File: config.mk
export PLATFORM = ihp-sg13g2
export DESIGN_NAME = adc_sample_packer
export DESIGN_NICKNAME = d
export VERILOG_FILES = /design/src/rtl/adc_pkg.sv /design/src/rtl/adc_packer_stats.sv /design/src/rtl/adc_sample_packer.sv
export SDC_FILE = /design/constraint.sdc
export NUM_CORES = 1
export LEC_CHECK = 0
export BUFFER_PORTS_ARGS = -buffer_cell sg13g2_buf_1
export CAP_MARGIN = 25
export CELL_PAD_IN_SITES_DETAIL_PLACEMENT = 1
export CELL_PAD_IN_SITES_GLOBAL_PLACEMENT = 1
export CORE_MARGIN = 24
export CORE_UTILIZATION = 34
export CTS_CLUSTER_SIZE = 8
export DETAILED_ROUTE_END_ITERATION = 12
export GPL_TIMING_DRIVEN = 0
export PLACE_DENSITY_LB_ADDON = 0.1
export SLEW_MARGIN = 20
export SYNTH_ARGS = -nofsm -noshare
export SYNTH_HDL_FRONTEND = slang
export SYNTH_SLANG_ARGS = --single-unit
File: constraint.sdc
create_clock -name clk_usb -period 1.95 [get_ports clk_usb]
set_clock_uncertainty 0.15 [all_clocks]
set_input_delay 0.0975 -clock clk_usb [delete_from_list [all_inputs] [get_ports clk_usb]]
set_output_delay 0.0975 -clock clk_usb [all_outputs]
set_load 0.02 [all_outputs]
File: src/rtl/adc_pkg.sv
// Shared types and constants for the ADC sample packer.
package adc_pkg;

  typedef logic [11:0] adc_sample_t;

  typedef enum logic [1:0] {
    PH_A,
    PH_B,
    PH_C,
    PH_P
  } pack_phase_e;

  localparam int LOWRES_MSB = 11;

endpackage

File: src/rtl/adc_packer_stats.sv
// Saturating byte and underflow counters for the ADC sample packer.
module adc_packer_stats #(
  parameter int pCNT_BITS = 32
) (
  input  logic                 clk_usb,
  input  logic                 reset_n,
  input  logic                 clear,
  input  logic                 byte_inc,
  input  logic                 uflow_inc,
  output logic [pCNT_BITS-1:0] stat_bytes,
  output logic [pCNT_BITS-1:0] stat_underflows
);

  logic [pCNT_BITS-1:0] bytes_q, bytes_d;
  logic [pCNT_BITS-1:0] uflow_q, uflow_d;

  always_comb begin
    bytes_d = bytes_q;
    uflow_d = uflow_q;
    if (byte_inc && (bytes_q != '1)) bytes_d = bytes_q + 1'b1;
    if (uflow_inc && (uflow_q != '1)) uflow_d = uflow_q + 1'b1;
  end

  always_ff @(posedge clk_usb or negedge reset_n) begin
    if (!reset_n) begin
      bytes_q <= '0;
      uflow_q <= '0;
    end else if (clear) begin
      bytes_q <= '0;
      uflow_q <= '0;
    end else begin
      bytes_q <= bytes_d;
      uflow_q <= uflow_d;
    end
  end

  assign stat_bytes      = bytes_q;
  assign stat_underflows = uflow_q;

endmodule

File: src/rtl/adc_sample_packer.sv
// Packs 12-bit ADC samples into a byte stream (3 bytes per pair, or 1 byte per sample in low-res mode).
// Define ADC_PACKER_STATS_EN to enable the saturating stat_bytes / stat_underflows counters.
module adc_sample_packer
  import adc_pkg::*;
#(
  parameter int pSAMPLE_BITS = 12,
  parameter int pCNT_BITS    = 32
) (
  input  logic                    clk_usb,
  input  logic                    reset_n,
  input  logic                    cfg_low_res,
  input  logic                    clear,
  input  logic [pSAMPLE_BITS-1:0] in_data,
  input  logic                    in_valid,
  input  logic                    in_last,
  output logic                    in_ready,
  output logic [7:0]              out_byte,
  output logic                    out_valid,
  input  logic                    out_ready,
  output logic                    underflow,
  output logic [pCNT_BITS-1:0]    stat_bytes,
  output logic [pCNT_BITS-1:0]    stat_underflows
);

  generate
    if (pSAMPLE_BITS != 12) begin : g_bad_width
      $error("adc_sample_packer: pSAMPLE_BITS must be 12");
    end
  endgenerate

  pack_phase_e phase_q, phase_d;
  logic [7:0]  residue_q, residue_d;
  logic [7:0]  out_byte_q, out_byte_d;
  logic        out_valid_q, out_valid_d;
  logic        underflow_q, underflow_d;
  logic        out_free;
  adc_sample_t sample;

  assign sample   = in_data;
  assign out_free = !out_valid_q || out_ready;
  assign in_ready = out_free && ((phase_q == PH_A) || (phase_q == PH_B));

  // A free slot with nothing to load drops out_valid but keeps the last byte visible.
  always_comb begin
    phase_d     = phase_q;
    residue_d   = residue_q;
    out_byte_d  = out_byte_q;
    out_valid_d = out_valid_q;
    underflow_d = out_ready && !out_valid_q;
    if (out_free) begin
      out_valid_d = 1'b0;
      unique case (phase_q)
        PH_A: begin
          if (in_valid) begin
            out_byte_d  = sample[LOWRES_MSB -: 8];
            out_valid_d = 1'b1;
            if (!cfg_low_res) begin
              residue_d = {4'h0, sample[3:0]};
              phase_d   = in_last ? PH_P : PH_B;
            end
          end
        end
        PH_B: begin
          if (in_valid) begin
            out_byte_d  = {residue_q[3:0], sample[11:8]};
            out_valid_d = 1'b1;
            residue_d   = sample[7:0];
            phase_d     = PH_C;
          end
        end
        PH_C: begin
          out_byte_d  = residue_q;
          out_valid_d = 1'b1;
          phase_d     = PH_A;
        end
        PH_P: begin
          out_byte_d  = {residue_q[3:0], 4'h0};
          out_valid_d = 1'b1;
          phase_d     = PH_A;
        end
      endcase
    end
  end

  always_ff @(posedge clk_usb or negedge reset_n) begin
    if (!reset_n) begin
      phase_q     <= PH_A;
      residue_q   <= '0;
      out_byte_q  <= '0;
      out_valid_q <= 1'b0;
      underflow_q <= 1'b0;
    end else if (clear) begin
      phase_q     <= PH_A;
      residue_q   <= '0;
      out_byte_q  <= '0;
      out_valid_q <= 1'b0;
      underflow_q <= 1'b0;
    end else begin
      phase_q     <= phase_d;
      residue_q   <= residue_d;
      out_byte_q  <= out_byte_d;
      out_valid_q <= out_valid_d;
      underflow_q <= underflow_d;
    end
  end

  assign out_byte  = out_byte_q;
  assign out_valid = out_valid_q;
  assign underflow = underflow_q;

`ifdef ADC_PACKER_STATS_EN
  adc_packer_stats #(
    .pCNT_BITS (pCNT_BITS)
  ) u_stats (
    .clk_usb         (clk_usb),
    .reset_n         (reset_n),
    .clear           (clear),
    .byte_inc        (out_valid_q && out_ready),
    .uflow_inc       (underflow_d),
    .stat_bytes      (stat_bytes),
    .stat_underflows (stat_underflows)
  );
`else
  assign stat_bytes      = '0;
  assign stat_underflows = '0;
`endif

endmodule

==> results of run 1 <==
[kinds of logic (layout without fill, tap and decap cells)]
kind of cell,count (synthesis),count (layout),share of synthesized area
other cells,1,64,0.003063
mux,16,16,0.1225
simple gates,36,36,0.1294
flops,20,20,0.4135
buf+inv,75,123,0.2481
compound gates,18,18,0.08339
[registers in the layout (all words and copies together) (netlist names)]
register	cells
out_valid	1
out_byte	8
phase_q	2
underflow	1
residue_q	8
[layout make-up]
| class | count | area (um2) |
|---|---|---|
| sequential | 20 | 979.8 |
| multi-input combinational | 70 | 794.7 |
| tie | 64 | 464.5 |
| inverter | 5 | 30.84 |
| timing repair buffer | 43 | 375.6 |
| buffer | 70 | 557.0 |
| fill | 506 | 3317 |
| clock buffer | 5 | 72.58 |
[cell usage in the layout (no fill, tap or decap), types with 2 or more instances in the layout]
master	n
sg13g2_inv_2	2
sg13g2_nor3_1	6
sg13g2_nor2b_1	5
sg13g2_inv_1	3
sg13g2_a221oi_1	4
sg13g2_nor2_1	12
sg13g2_nand2_1	9
sg13g2_dfrbpq_1	20
sg13g2_buf_1	102
sg13g2_a21oi_1	7
sg13g2_dlygate4sd3_1	7
sg13g2_buf_4	6
sg13g2_tielo	64
sg13g2_buf_2	2
sg13g2_a22oi_1	5
sg13g2_mux2_1	16
[synthesized netlist by cell type, drive strengths merged, types with 4 or more instances]
master,count
nor2,12
buf,70
nand2,9
nor2b,6
inv,5
a22oi,5
a221oi,4
nor3,6
mux2,16
dfrbpq,20
a21oi,7
[path summary, 6_finish.rpt]
kind	to	from	cells after the start
max	out_byte[2]$_DFFE_PN0P_	phase_q[1]$_DFFE_PN0P_	8
min	residue_q[2]$_DFFE_PN0P_	in_data[2]	3
min in group asynchronous	phase_q[0]$_DFFE_PN0P_	reset_n	2
max reg2reg	out_byte[2]$_DFFE_PN0P_	phase_q[1]$_DFFE_PN0P_	8
min reg2reg	underflow$_DFF_PN0_	out_valid$_DFFE_PN0P_	1
max in group asynchronous	out_byte[3]$_DFFE_PN0P_	reset_n	3
[worst min-delay path, delay by kind of cell]
family	cells	cell delay [ns]
mux	1	0.10
simple gates	1	0.07
buf+inv	1	0.05
[through the flow]
step,power (mW),utilization,hold slack (ns),cell area (um2),cells
after CTS,0.9878,0.4968,0.008682,3275,277
after global placement,0.7932,0.4597,0.09827,3030,257
after detailed placement,0.7991,0.4685,0.1008,3088,265
after floorplan,0.7531,-,0.03405,2827,229
after global routing,1.038,0.4968,0.01310,3275,277
final,0.9904,0.4968,0.01523,3275,277
[report_power, final]
| group | switching, mW | internal [mW] |
|---|---|---|
| clock | 0.0857 | 0.0941 |
| combinational | 0.131 | 0.0863 |
| sequential | 0.00811 | 0.585 |
| total | 0.225 | 0.766 |
[layer usage]
layer | vias to the layer above | share of wire
Metal5 | - | 0
Metal1 | 661 | -
Metal4 | 0 | 0.011
Metal2 | 494 | 0.53
Metal3 | 8 | 0.46
[what timing repair did]
action,CTS,global route
hold buffers,7,0
setup buffers,0,0
hold endpoints to repair,8,0
==> tab_implementation.tex, run 1 <==
\begin{tabular}{lr}
\hline
Metric & Value \\
\hline
\multicolumn{2}{l}{\textbf{GRT}} \\
Grt Metal2 use & 0.1276 \\
Number of global-route vias before repair & 1,334 \\
Wire length of the first global-routing pass & approximately 9800 um \\
Antenna violations before repair & 0 \\
Total GRT Usage & 0.05291 \\
Pin count of the biggest net entering global routing & 9 \\
Metal4 GRT Util & 0 \\
GR Metal3 Demand/Resource & 0.08830 \\
Congestion Overflow GR & 0 \\
Most used routing layer & Metal2 \\
\multicolumn{2}{l}{\textbf{Pwr}} \\
Leakage dissipation & about 190 nW \\
Power per cell area & between 300 and 400 nW/um2 \\
Peak supply drop & 3403 uV \\
\multicolumn{2}{l}{\textbf{Yosys}} \\
Number of warnings printed during yosys synthesis & 1 \\
Leading area contributor after synthesis & sg13g2\_dfrbpq\_1 \\
Number of distinct standard cells referenced by the synthesized netlist & 22 \\
Ys flop type & sg13g2\_dfrbpq\_1 \\
Cell types occupying the most area after synthesis & sg13g2\_dfrbpq\_1 (41\%), sg13g2\_buf\_1 (20\%), sg13g2\_mux2\_1 (12\%) \\
Average cell area after synthesis & 14.27 um2 \\
Synthesized cell area & 2370 um2 \\
Area share of the largest cell type after synthesis & 0.4135 \\
Number of instances in the synthesized netlist & between 150 and 200 \\
Post-synthesis sequential element count & 20 \\
Proportion of synthesized chip area in sequential cells & 0.4135 \\
\multicolumn{2}{l}{\textbf{CTS}} \\
CTS sink cnt & 20 \\
Number of resized instances in the post-cts repair step & 0 \\
Root Buffer & sg13g2\_buf\_4 \\
Number of levels in the clock H-tree & 2 \\
TritonCTS Buffers & 5 \\
Clock Tree Buf Depth & 2 \\
Clock-pin slew on the worst setup and hold paths & around 0.040 ns \\
Clock latency at the later pin of the worst-skew pair & 0.18 ns \\
Clock tree from TritonCTS & done \\
\multicolumn{2}{l}{\textbf{STA}} \\
Normalized max-slew margin & 0.8839 \\
Total count of hold-check failures in the final report & 0 \\
RSZ-0062 raised after global routing & no \\
Slew at the pin with the worst max-slew slack & between 0.2 and 0.3 ns \\
Final worst setup slack & slightly above 0.5 ns \\
Number of max-fanout violations in the final report & 0 \\
Period minus WS final & roughly 1.4 ns \\
Share of the cycle needed by the critical path after routing & 0.7349 \\
Setup violation total in the final timing report & 0 \\
Final TNS setup & 0 ns \\
Max Transition Viols Final & 0 \\
Achievable frequency & about 700 MHz \\
\multicolumn{2}{l}{\textbf{Worst setup path}} \\
WP buf/inv & 5 \\
Kind of start point of the critical path & flop \\
Largest delay share family, worst path & buffers and inverters \\
Reg2reg setup slack & around 0.52 ns \\
Endpoint arrival time on the critical path & $\sim$1.4 ns \\
Worst stage delay on the critical path & 0.21 ns \\
Maximum fanout along the worst path & 8 \\
CP most frequent cell & sg13g2\_buf\_1 \\
Setup Crit Path Kind & flop to flop \\
Worst Path Required & roughly 1.9 ns \\
CP Capture Type & flop \\
Critical Path, Cell by Cell & buf\_16, buf\_1, inv\_2, a21o\_1, buf\_2, buf\_1, a221oi\_1, nor3\_1 \\
Worst path slowest cell & sg13g2\_dfrbpq\_1 \\
\multicolumn{2}{l}{\textbf{Die}} \\
Std cell rows & 21 \\
Die Span Y & 131.5 um \\
Standard cell core area & 6592 um2 \\
I/O pin count & between 90 and 100 \\
Die Footprint & between 15,000 and 20,000 um2 \\
Tapcells & 0 \\
Starting utilization of the core area & 0.3595 \\
Horizontal extent of the die & 131.5 um \\
\multicolumn{2}{l}{\textbf{Place}} \\
Pre-CTS worst setup slack & 0.5119 ns \\
Final weighted congestion in routability-driven placement & 0.5512 \\
Total half-perimeter wirelength after legalization and detailed placement & 5666 um \\
Port-buffer cells & 28 \\
\multicolumn{2}{l}{\textbf{Finish}} \\
Antenna fix cells & 0 \\
Fraction of layout cells with a size suffix above 1 & 0.04693 \\
Layout area overhead & 38.21\% \\
Total number of nets in the final design & 298 \\
\multicolumn{2}{l}{\textbf{Drt}} \\
Total Wirelength & roughly 6500 um \\
Drt pass-1 iters & 4 \\
Metal4 Wirelength & about 74 um \\
Routed length per instance & roughly 23 um \\
Via density per instance & 4.199 \\
Length of routed wiring on Metal2 & 3458 um \\
Routed via count & between 1k and 1.5k \\
Metal3 wirelength from detailed routing & $\sim$3000 um \\
Count of antenna-violating nets left after detailed routing & 0 \\
Violation count after the first detailed-routing iteration & 52 \\
DRC violations left & 0 \\
\multicolumn{2}{l}{\textbf{Run}} \\
Reported max-cap violation count & 0 \\
\multicolumn{2}{l}{\textbf{Hold path}} \\
Hold WC Path Type & input pin to flop \\
\multicolumn{2}{l}{\textbf{Status}} \\
Outcome & finished, final reports clean \\
\hline
\end{tabular}
Power figures use the tool's default switching activity.
==> inputs of run 2 (changes only) <==
CORE_UTILIZATION = 32   (was 34)
clock period = 1.35 ns   (was 1.95 ns; I/O delays follow)
==> run 2 against run 1 <==
Against the previous run: final cell count is 2.2% higher; first-iteration DRC count is 1.9% lower; routed wire length is 2.6% higher; critical path type unchanged; register-to-register slack worse by 0.44 ns; sequential share of layout area is 1.1 points lower; non-clock buffer count is 6 higher; largest cell class is now buffers; critical endpoint is now residue_q[2]$_DFFE_PN0P_.
==> tab_implementation.tex, run 2 (same netlist as run 1, synthesis figures left out) <==
\begin{tabular}{lr}
\hline
Metric & Value \\
\hline
\multicolumn{2}{l}{\textbf{Worst setup path}} \\
Register-to-Register Path Depth & 7 \\
Kind of start point of the critical path & flop \\
Reg-to-reg critical path startpoint & phase\_q[1]\$\_DFFE\_PN0P\_ \\
Reg2reg setup slack & approximately 0.08 ns \\
Setup Crit Path Kind & flop to flop \\
CP Capture Type & flop \\
R2R Path End & residue\_q[2]\$\_DFFE\_PN0P\_ \\
Endpoint arrival time on the critical path & $\sim$1.2 ns \\
Maximum fanout along the worst path & 8 \\
Worst Path Required & approximately 1.3 ns \\
\multicolumn{2}{l}{\textbf{CTS}} \\
Clock-pin slew on the worst setup and hold paths & roughly 0.040 ns \\
TritonCTS Buffers & 5 \\
Number of levels in the clock H-tree & 2 \\
Clock tree from TritonCTS & done \\
Clock Tree Buf Depth & 2 \\
Clock latency at the later pin of the worst-skew pair & 0.19 ns \\
CTS sink cnt & 20 \\
Root Buffer & sg13g2\_buf\_4 \\
Post-CTS setup buffer count & 0 \\
\multicolumn{2}{l}{\textbf{GRT}} \\
Antenna violations before repair & 0 \\
Wire length of the first global-routing pass & about 10,000 um \\
Pin count of the biggest net entering global routing & 9 \\
Number of global-route vias before repair & approximately 1.4k \\
Congestion Overflow GR & 0 \\
Total GRT Usage & 0.05315 \\
\multicolumn{2}{l}{\textbf{STA}} \\
Achievable frequency & approximately 790 MHz \\
Max Transition Viols Final & 0 \\
Total count of hold-check failures in the final report & 0 \\
Number of max-fanout violations in the final report & 0 \\
Final TNS setup & 0 ns \\
Share of the cycle needed by the critical path after routing & 0.9422 \\
Normalized max-slew margin & 0.8835 \\
Setup violation total in the final timing report & 0 \\
RSZ-0062 raised after global routing & no \\
Period minus WS final & 1.272 ns \\
Final worst setup slack & 0.07806 ns \\
Slew at the pin with the worst max-slew slack & just under 0.3 ns \\
\multicolumn{2}{l}{\textbf{Pwr}} \\
Switching Share & 0.2306 \\
Portion of total power attributed to combinational logic & 0.226 \\
Peak supply drop & approximately 3300 uV \\
Total power consumption of the routed design & 1.453 mW \\
Internal power component & roughly 1.1 mW \\
Flop pwr share & 0.590 \\
Clock power share & 0.185 \\
Power dissipated by switching net loads & roughly 0.34 mW \\
Leakage dissipation & 221.4 nW \\
Power per cell area & approximately 430 nW/um2 \\
\multicolumn{2}{l}{\textbf{Die}} \\
Die Footprint & $\sim$18,000 um2 \\
Standard cell core area & just over 7000 um2 \\
Die Span Y & 134.1 um \\
I/O pin count & 94 \\
Tapcells & 0 \\
Horizontal extent of the die & $\sim$130 um \\
Std cell rows & 22 \\
Starting utilization of the core area & 0.3316 \\
\multicolumn{2}{l}{\textbf{Drt}} \\
Routed via count & $\sim$1.2k \\
Via density per instance & approximately 4.2 \\
Drt pass-1 iters & 4 \\
Violation count after the first detailed-routing iteration & between 50 and 60 \\
DRC violations left & 0 \\
Count of antenna-violating nets left after detailed routing & 0 \\
Routed length per instance & about 24 um \\
Total Wirelength & $\sim$6700 um \\
\multicolumn{2}{l}{\textbf{Run}} \\
Reported max-cap violation count & 0 \\
\multicolumn{2}{l}{\textbf{Finish}} \\
Fraction of layout cells with a size suffix above 1 & 0.05654 \\
Most common cell after layout, fill and taps aside & sg13g2\_buf\_1 \\
Area of all sequential standard cells & $\sim$980 um2 \\
Final standard cell utilization of the core & 0.4751 \\
Antenna fix cells & 0 \\
Total number of nets in the final design & a little over 300 \\
Area of combinational cells with multiple inputs & 802.0 um2 \\
Non-Filler Instances & approximately 280 \\
Layout area overhead & 43.26\% \\
Total of fill cells in the finished design & between 500 and 600 \\
Leading cell types in the layout, fill and taps excluded & sg13g2\_buf\_1 (100), sg13g2\_tielo (64), sg13g2\_dfrbpq\_1 (20) \\
\multicolumn{2}{l}{\textbf{Place}} \\
Port-buffer cells & 28 \\
Final weighted congestion in routability-driven placement & $\sim$0.55 \\
Total half-perimeter wirelength after legalization and detailed placement & between 5000 and 6000 um \\
Pre-CTS worst setup slack & -0.09997 ns \\
Cell count after placement & roughly 270 \\
\multicolumn{2}{l}{\textbf{Status}} \\
Outcome & finished, final reports clean \\
\multicolumn{2}{l}{\textbf{Hold path}} \\
Hold WC Path Type & input pin to asynchronous set/reset pin \\
\hline
\end{tabular}
run 2: cell types whose count changed in the layout (fill, tap and decap cells not counted), sizes merged:
| cell | previous run | this run |
|---|---|---|
| dlygate4sd3 | 7 | 13 |
run 2: power groups by stage:
| stage | clock network, mW | registers [mW] | logic (mW) |
|---|---|---|---|
| after floorplan | 0 | 0.878 | 0.209 |
| after global placement | 0 | 0.866 | 0.280 |
| after detailed placement | 0 | 0.867 | 0.288 |
| after CTS | 0.278 | 0.857 | 0.314 |
| after global routing | 0.302 | 0.859 | 0.368 |
| final | 0.268 | 0.857 | 0.328 |
run 2: cell type report:
cell class	count	share of cell area
flip-flops and latches	20	0.2886
tie cells	64	0.1368
inverters	5	0.009086
multi-input cells	70	0.2362
repair buffers	49	0.1438
plain buffers	70	0.1641
clock buffers	5	0.02138
run 2: repair_timing:
| item | 4_1_cts | 5_1_grt |
|---|---|---|
| gates resized for setup | 2 | 3 |
| setup endpoints to repair | 12 | 16 |
| endpoints found under the hold margin | 14 | 0 |
| hold buffers | 13 | 0 |
run 2: metal layers:
layer	vias to the layer above	wire length, um	track usage
Metal5	-	0	0
Metal4	0	120	0.0005187
Metal3	17	3209	0.09015
Metal2	494	3333	0.1258
Metal1	672	-	-
run 2: stage by stage:
stage | cell area, um2 | hold WS [ns]
2_1_floorplan | 2827 | 0.004051
3_3_place_gp | 3030 | 0.08997
3_5_place_dp | 3088 | 0.08706
4_1_cts | 3377 | 0.09808
5_1_grt | 3395 | 0.1303
6_report | 3395 | 0.09505
run 2: worst max-delay path, stage by stage, from the launching register on:
cell and delay (ns):
sg13g2_dfrbpq_1 0.20, sg13g2_buf_16 0.09, sg13g2_buf_4 0.10, sg13g2_nand2b_2 0.13
sg13g2_or3_1 0.15, sg13g2_buf_4 0.10, sg13g2_mux2_1 0.13, sg13g2_nor2b_1 0.09
run 2: how the worst max path moves through the flow:
stage | start | end | slack, ns | depth (start not counted)
2_1_floorplan | out_valid$_DFFE_PN0P_ | residue_q[0]$_DFFE_PN0P_ | 0.25 | 5
3_3_place_gp | phase_q[1]$_DFFE_PN0P_ | residue_q[1]$_DFFE_PN0P_ | 0.20 | 6
3_5_place_dp | phase_q[1]$_DFFE_PN0P_ | out_byte[2]$_DFFE_PN0P_ | -0.1 | 8
4_1_cts | phase_q[1]$_DFFE_PN0P_ | out_byte[2]$_DFFE_PN0P_ | 0.01 | 8
5_1_grt | phase_q[1]$_DFFE_PN0P_ | out_byte[2]$_DFFE_PN0P_ | 0.002 | 8
6_report | phase_q[1]$_DFFE_PN0P_ | residue_q[2]$_DFFE_PN0P_ | 0.08 | 7
